`src/rtl/alu_rf_exec.sv`:
```
// alu_rf_exec: handshaked ALU + register file execution unit with shift-add multiply
module alu_rf_exec #(
    parameter int WIDTH  = 32,
    parameter int ADDR_W = 5,
    parameter int CNT_W  = 6
) (
    input  logic              clk,
    input  logic              reset_n,
    input  logic              instr_valid,
    output logic              instr_ready,
    input  logic [3:0]        control,
    input  logic [ADDR_W-1:0] rs,
    input  logic [ADDR_W-1:0] rt,
    input  logic [ADDR_W-1:0] rd,
    input  logic              we,
    output logic              done,
    output logic [WIDTH-1:0]  result,
    output logic              cout,
    output logic              zero,
    output logic              overflow,
    output logic              illegal,
    input  logic [ADDR_W-1:0] dbg_addr,
    output logic [WIDTH-1:0]  dbg_data
);
    localparam int NREGS = 2**ADDR_W;
    typedef enum logic {IDLE, EXEC} state_t;
    state_t state, state_nx;
    logic [WIDTH-1:0] rf [NREGS];
    logic [WIDTH-1:0] op_a, op_b, p_hi, alu_res;
    logic [3:0] ctl;
    logic [ADDR_W-1:0] rd_q;
    logic [CNT_W-1:0] cnt;
    logic [WIDTH:0] arith, mul_sum;
    logic we_q, accept, retire, legal, is_sub, alu_c, alu_ov;
    assign instr_ready = state == IDLE;
    assign accept = instr_valid && instr_ready;
    assign legal = ctl inside {4'h0, 4'h1, 4'h2, 4'h3, 4'h6, 4'h7, 4'hC};
    assign retire = state == EXEC && (ctl != 4'h3 || cnt == CNT_W'(WIDTH-1));
    assign is_sub = ctl == 4'h6;
    assign arith = {1'b0, op_a} + {1'b0, is_sub ? ~op_b : op_b} + {{WIDTH{1'b0}}, is_sub};
    assign mul_sum = {1'b0, p_hi} + (op_b[0] ? {1'b0, op_a} : '0);
    assign dbg_data = dbg_addr == '0 ? '0 : rf[dbg_addr];
    always_comb begin
        alu_res = '0;
        alu_c = 1'b0;
        alu_ov = 1'b0;
        case (ctl)
            4'h0: alu_res = op_a & op_b;
            4'h1: alu_res = op_a | op_b;
            4'h2, 4'h6: begin
                alu_res = arith[WIDTH-1:0];
                alu_c = arith[WIDTH];
                alu_ov = (is_sub ? op_a[WIDTH-1] != op_b[WIDTH-1] : op_a[WIDTH-1] == op_b[WIDTH-1])
                         && arith[WIDTH-1] != op_a[WIDTH-1];
            end
            4'h3: begin
                alu_res = {mul_sum[0], op_b[WIDTH-1:1]};
                alu_ov = |mul_sum[WIDTH:1];
            end
            4'h7: alu_res = {{(WIDTH-1){1'b0}}, $signed(op_a) < $signed(op_b)};
            4'hC: alu_res = ~(op_a | op_b);
            default: ;
        endcase
    end
    always_comb state_nx = accept ? EXEC : retire ? IDLE : state;
    always_ff @(posedge clk or negedge reset_n) begin
        if (!reset_n) begin
            state <= IDLE;
            rf <= '{default: '0};
            op_a <= '0;
            op_b <= '0;
            p_hi <= '0;
            ctl <= '0;
            rd_q <= '0;
            we_q <= 1'b0;
            cnt <= '0;
            done <= 1'b0;
            illegal <= 1'b0;
            result <= '0;
            cout <= 1'b0;
            zero <= 1'b0;
            overflow <= 1'b0;
        end else begin
            state <= state_nx;
            done <= retire;
            illegal <= retire && !legal;
            if (accept) begin
                op_a <= rs == '0 ? '0 : rf[rs];
                op_b <= rt == '0 ? '0 : rf[rt];
                ctl <= control;
                rd_q <= rd;
                we_q <= we;
                p_hi <= '0;
                cnt <= '0;
            end else if (state == EXEC && !retire) begin
                p_hi <= mul_sum[WIDTH:1];
                op_b <= {mul_sum[0], op_b[WIDTH-1:1]};
                cnt <= cnt + 1'b1;
            end
            if (retire) begin
                result <= alu_res;
                cout <= alu_c;
                zero <= alu_res == '0;
                overflow <= alu_ov;
                if (we_q && rd_q != '0 && legal) rf[rd_q] <= alu_res;
            end
        end
    end
endmodule

```
`config.mk`:
```
export PLATFORM = asap7
export DESIGN_NAME = alu_rf_exec
export DESIGN_NICKNAME = d
export VERILOG_FILES = /design/src/rtl/alu_rf_exec.sv
export SDC_FILE = /design/constraint.sdc
export NUM_CORES = 2
export LEC_CHECK = 0
export ABC_AREA = 1
export BUFFER_PORTS_ARGS = -buffer_cell BUFx2_ASAP7_75t_R
export CORE_ASPECT_RATIO = 1.75
export CORE_UTILIZATION = 55
export CORNER = BC
export DETAILED_ROUTE_END_ITERATION = 12
export GPL_TIMING_DRIVEN = 0
export PLACE_DENSITY_LB_ADDON = 0.2
export SLEW_MARGIN = 20
export SYNTH_ARGS = -nofsm -noshare
export SYNTH_HDL_FRONTEND = slang
export SYNTH_SLANG_ARGS = --single-unit
```
`constraint.sdc`:
```
# times in ps, capacitances in fF
create_clock -name clk -period 1190 [get_ports clk]
set_input_delay 0 -clock clk [delete_from_list [all_inputs] [get_ports clk]]
set_output_delay 0 -clock clk [all_outputs]
set_load 3 [all_outputs]
```
==> impl_metrics.tcl <==
set metrics [dict create \
    ctsLongestPathBuffers 3 \
    synth_cell_types 43 \
    die-area_um2 2520 \
    dp.cells 12262 \
    drive_above_1_share_pct 19.9 \
    antenna_left 0 \
    finalSetupViolCount 0 \
    grt_pass1_vias 113134 \
    rsz0062_at_grt "no" \
    syn_to_final_growth_pct 9.30 \
    clkTransAtPathRegs_ps 17 \
    skew_ps 17.0 \
    io_pins 98 \
    reg2reg_from "ctl[0]$_DFFE_PN0P_" \
    timing.final.crit_share_pct 49.2 \
    grt_pass1_wl_um 101000 \
    cts_tree "built" \
    synth-compound-area-share_pct 40.2 \
    place.gp.congestion 0.986 \
    dr.pass1.iters 8 \
    wl_um 82600 \
    diodes 0 \
    route.vias.total 141283 \
    port_buffers 90 \
    clk_latency_ps 98 \
    multi_input_area_um2 726 \
    fmax_mhz 1710 \
    cts_made_buffers 54 \
    wl_per_cell_um 6.63 \
    worstMarginPinSlew_ps 321 \
    synth_cells 10430 \
    syn-mean-instance-area_um2 0.122 \
    remaining_drc_errors 0 \
    ys_ff_latch 1142 \
    core_um2 2300 \
    synthAdderAreaFrac_pct 0.125 \
    start_util_pct 55.2 \
    mostFrequentLayoutCells "AO21x1, BUFx2, DFFASRHQNx1, TIEHIx1, NOR2x1" \
    synthArstFlopShare_pct 100 \
    powerDensity_nw_per_um2 3210 \
    crit_type "register to register" \
    finalNetCount 11856 \
    start_kind "register" \
    yosys_warnings 1 \
    regArea_um2 433 \
    worstHoldStart "control[0]" \
    fp.dieH_um 65.6 \
    layout_setup_ws_ps 604 \
    end_kind "register" \
    cp_data_required_time_ps 1260 \
    vias_per_cell 11.3 \
    slowest_delay_ps 64 \
    track_usage_pct 37.2 \
    violations "max-slew violations" \
    drv_slew 5 \
    cp_cell_sequence "NOR2x1, AND2x2, INVx1, AO21x1, AND2x2, INVx2, OR4x1, NOR2x1, AND3x1, BUFx2, AND2x2, INVx1, BUFx2, OAI21x1" \
    synthSimpleGateAreaFrac_pct 16.0 \
    die_w_um 38.3 \
    final_common_cell "AO21x1" \
    worstPathMaxFanout 10 \
    nFillCells 12980 \
    synth_comb_area_leader "compound AO/OA/AOI/OAI gates" \
    slowest_stage "DFFASRHQNx1" \
    cts_setup_buffers 0 \
    crit_top_cell "AND2x2" \
    min_period_ps 586 \
    htree_levels 2 \
    hold_class "primary input to register" \
    hold_viol 0 \
    drt_iter0_markers 7497 \
    worstSetupStartpoint "ctl[0]$_DFFE_PN0P_" \
    yosysSeqAreaShare_pct 34.1 \
    row_count 235 \
    dp_hpwl_um 62200 \
    grt_remaining_overflow 0 \
    root_buffer "BUFx16f" \
    synth.cell_area_um2 1270 \
    irDropWorstVdd_uv 1860 \
    dp_slack_ps 648 \
    slew_headroom_pct -0.401 \
    cts.sinks 1142 \
    grt_max_degree 102 \
    max_cap_violations 0 \
    status "finished, violations left" \
    p_leak_nw 707 \
    synth_xor_area_share_pct 0.795 \
    synth_ff_type "DFFASRHQNx1" \
    arrival_ps 656 \
    fin_cells 12457 \
]
-- worst max-delay path: cells and delay by family, from the launching register on --
family	cells	cell delay (ps)
buffers and inverters	5	183
DFF	1	64
and+or+nand+nor	7	224
AOI/OAI and AO/OA	2	56
-- through the flow --
stage	hold slack (ps)	power (W)	setup TNS, ps	util [%]	area, µm²
floorplan	-16.9	0.00249	0	-	1320
global placement	17.7	0.00304	-371800	58.4	1340
detailed placement	11.6	0.00305	0	58.6	1350
CTS	3.19	0.00429	0	60.3	1390
global route	13.3	0.00441	0	60.3	1390
finish	13.0	0.00446	0	60.3	1390
-- where the power goes --
part	switching [W]	internal [W]	total (W)
clock network	0.000583	0.000703	0.00129
logic	0.00135	0.000632	0.00198
registers	0.000170	0.00103	0.00120
total	0.00210	0.00237	0.00446
-- routing by layer --
| metal | up-vias | GRT usage, % | routed length, µm |
|---|---|---|---|
| M1 | 37834 | - | - |
| M3 | 21397 | 60.2 | 30300 |
| M5 | 3112 | 42.3 | 16300 |
| M4 | 10460 | 25.0 | 15000 |
| M2 | 66792 | 46.9 | 12900 |
| M6 | 1688 | 8.42 | 3580 |
| M7 | - | 15.4 | 4470 |
-- cell type report --
type	instances	share of cell area, %
Timing Repair Buffer	199	1.36
Buffer	1012	5.46
Tap cell	588	1.23
Clock buffer	72	1.93
Clock inverter	27	0.387
Tie cell	1142	3.60
Inverter	829	2.63
Sequential cell	1142	31.2
Multi-Input combinational cell	7446	52.2
-- path summary, 6_finish.rpt --
| path | endpoint | slack (ps) | depth (start not counted) |
|---|---|---|---|
| min in group asynchronous | result[10]$_DFFE_PN0P_ | 16 | 9 |
| max in group asynchronous | rf[542]$_DFFE_PN0P_ | 711 | 14 |
| worst max register to register | rf[535]$_DFFE_PN0P_ | 604 | 14 |
| worst max-delay path | rf[535]$_DFFE_PN0P_ | 604 | 14 |
| worst min-delay path | ctl[0]$_DFFE_PN0P_ | 13 | 9 |
| worst min register to register | p_hi[5]$_DFFE_PN0P_ | 40 | 1 |
-- timing repair --
item                                   in CTS  in global routing
hold buffers                               92                  0
endpoints found under the hold margin     445                  0
setup endpoints to repair                   0                  0
-- registers in the layout (all words and copies together) (netlist names), 4 cells and up --
| name | cells |
|---|---|
| cnt | 6 |
| rd_q | 5 |
| op_a | 32 |
| ctl | 4 |
| op_b | 32 |
| p_hi | 32 |
| result | 32 |
| rf | 992 |
-- Yosys cell counts (13+ instances only) --
cell,n,area share (%)
XNOR2x2,15,0.19
AND3x1,292,2.0
INVx1,815,2.8
NAND3x1,38,0.48
AO221x1,280,3.2
DFFASRHQNx1,1142,34
AOI221x1,18,0.29
BUFx3,16,0.11
OR2x2,13,0.089
OAI22x1,30,0.34
NOR2x1,1124,7.7
AOI21x1,226,2.1
OA211x2,123,1.1
AND2x2,183,1.3
AOI22x1,14,0.16
AO21x1,3102,21
OAI21x1,414,3.8
OR3x1,13,0.089
AO22x1,54,0.56
AOI211x1,45,0.62
XOR2x2,48,0.61
NAND2x1,577,4.0
BUFx2,975,5.6
OA22x2,15,0.17
AO32x1,165,1.5
OA21x2,603,4.8
BUFx6f,17,0.19
-- kinds of logic (layout without fill, tap and decap cells) --
logic type / after synthesis / count (layout)
compound gates: 5096 / 5096
xor+xnor: 63 / 63
fa+ha+maj: 11 / 11
buf+inv: 1841 / 2139
flops: 1142 / 1142
other cells: 1 / 1142
simple gates: 2276 / 2276
Note: power is estimated with default switching activity, not from simulation.
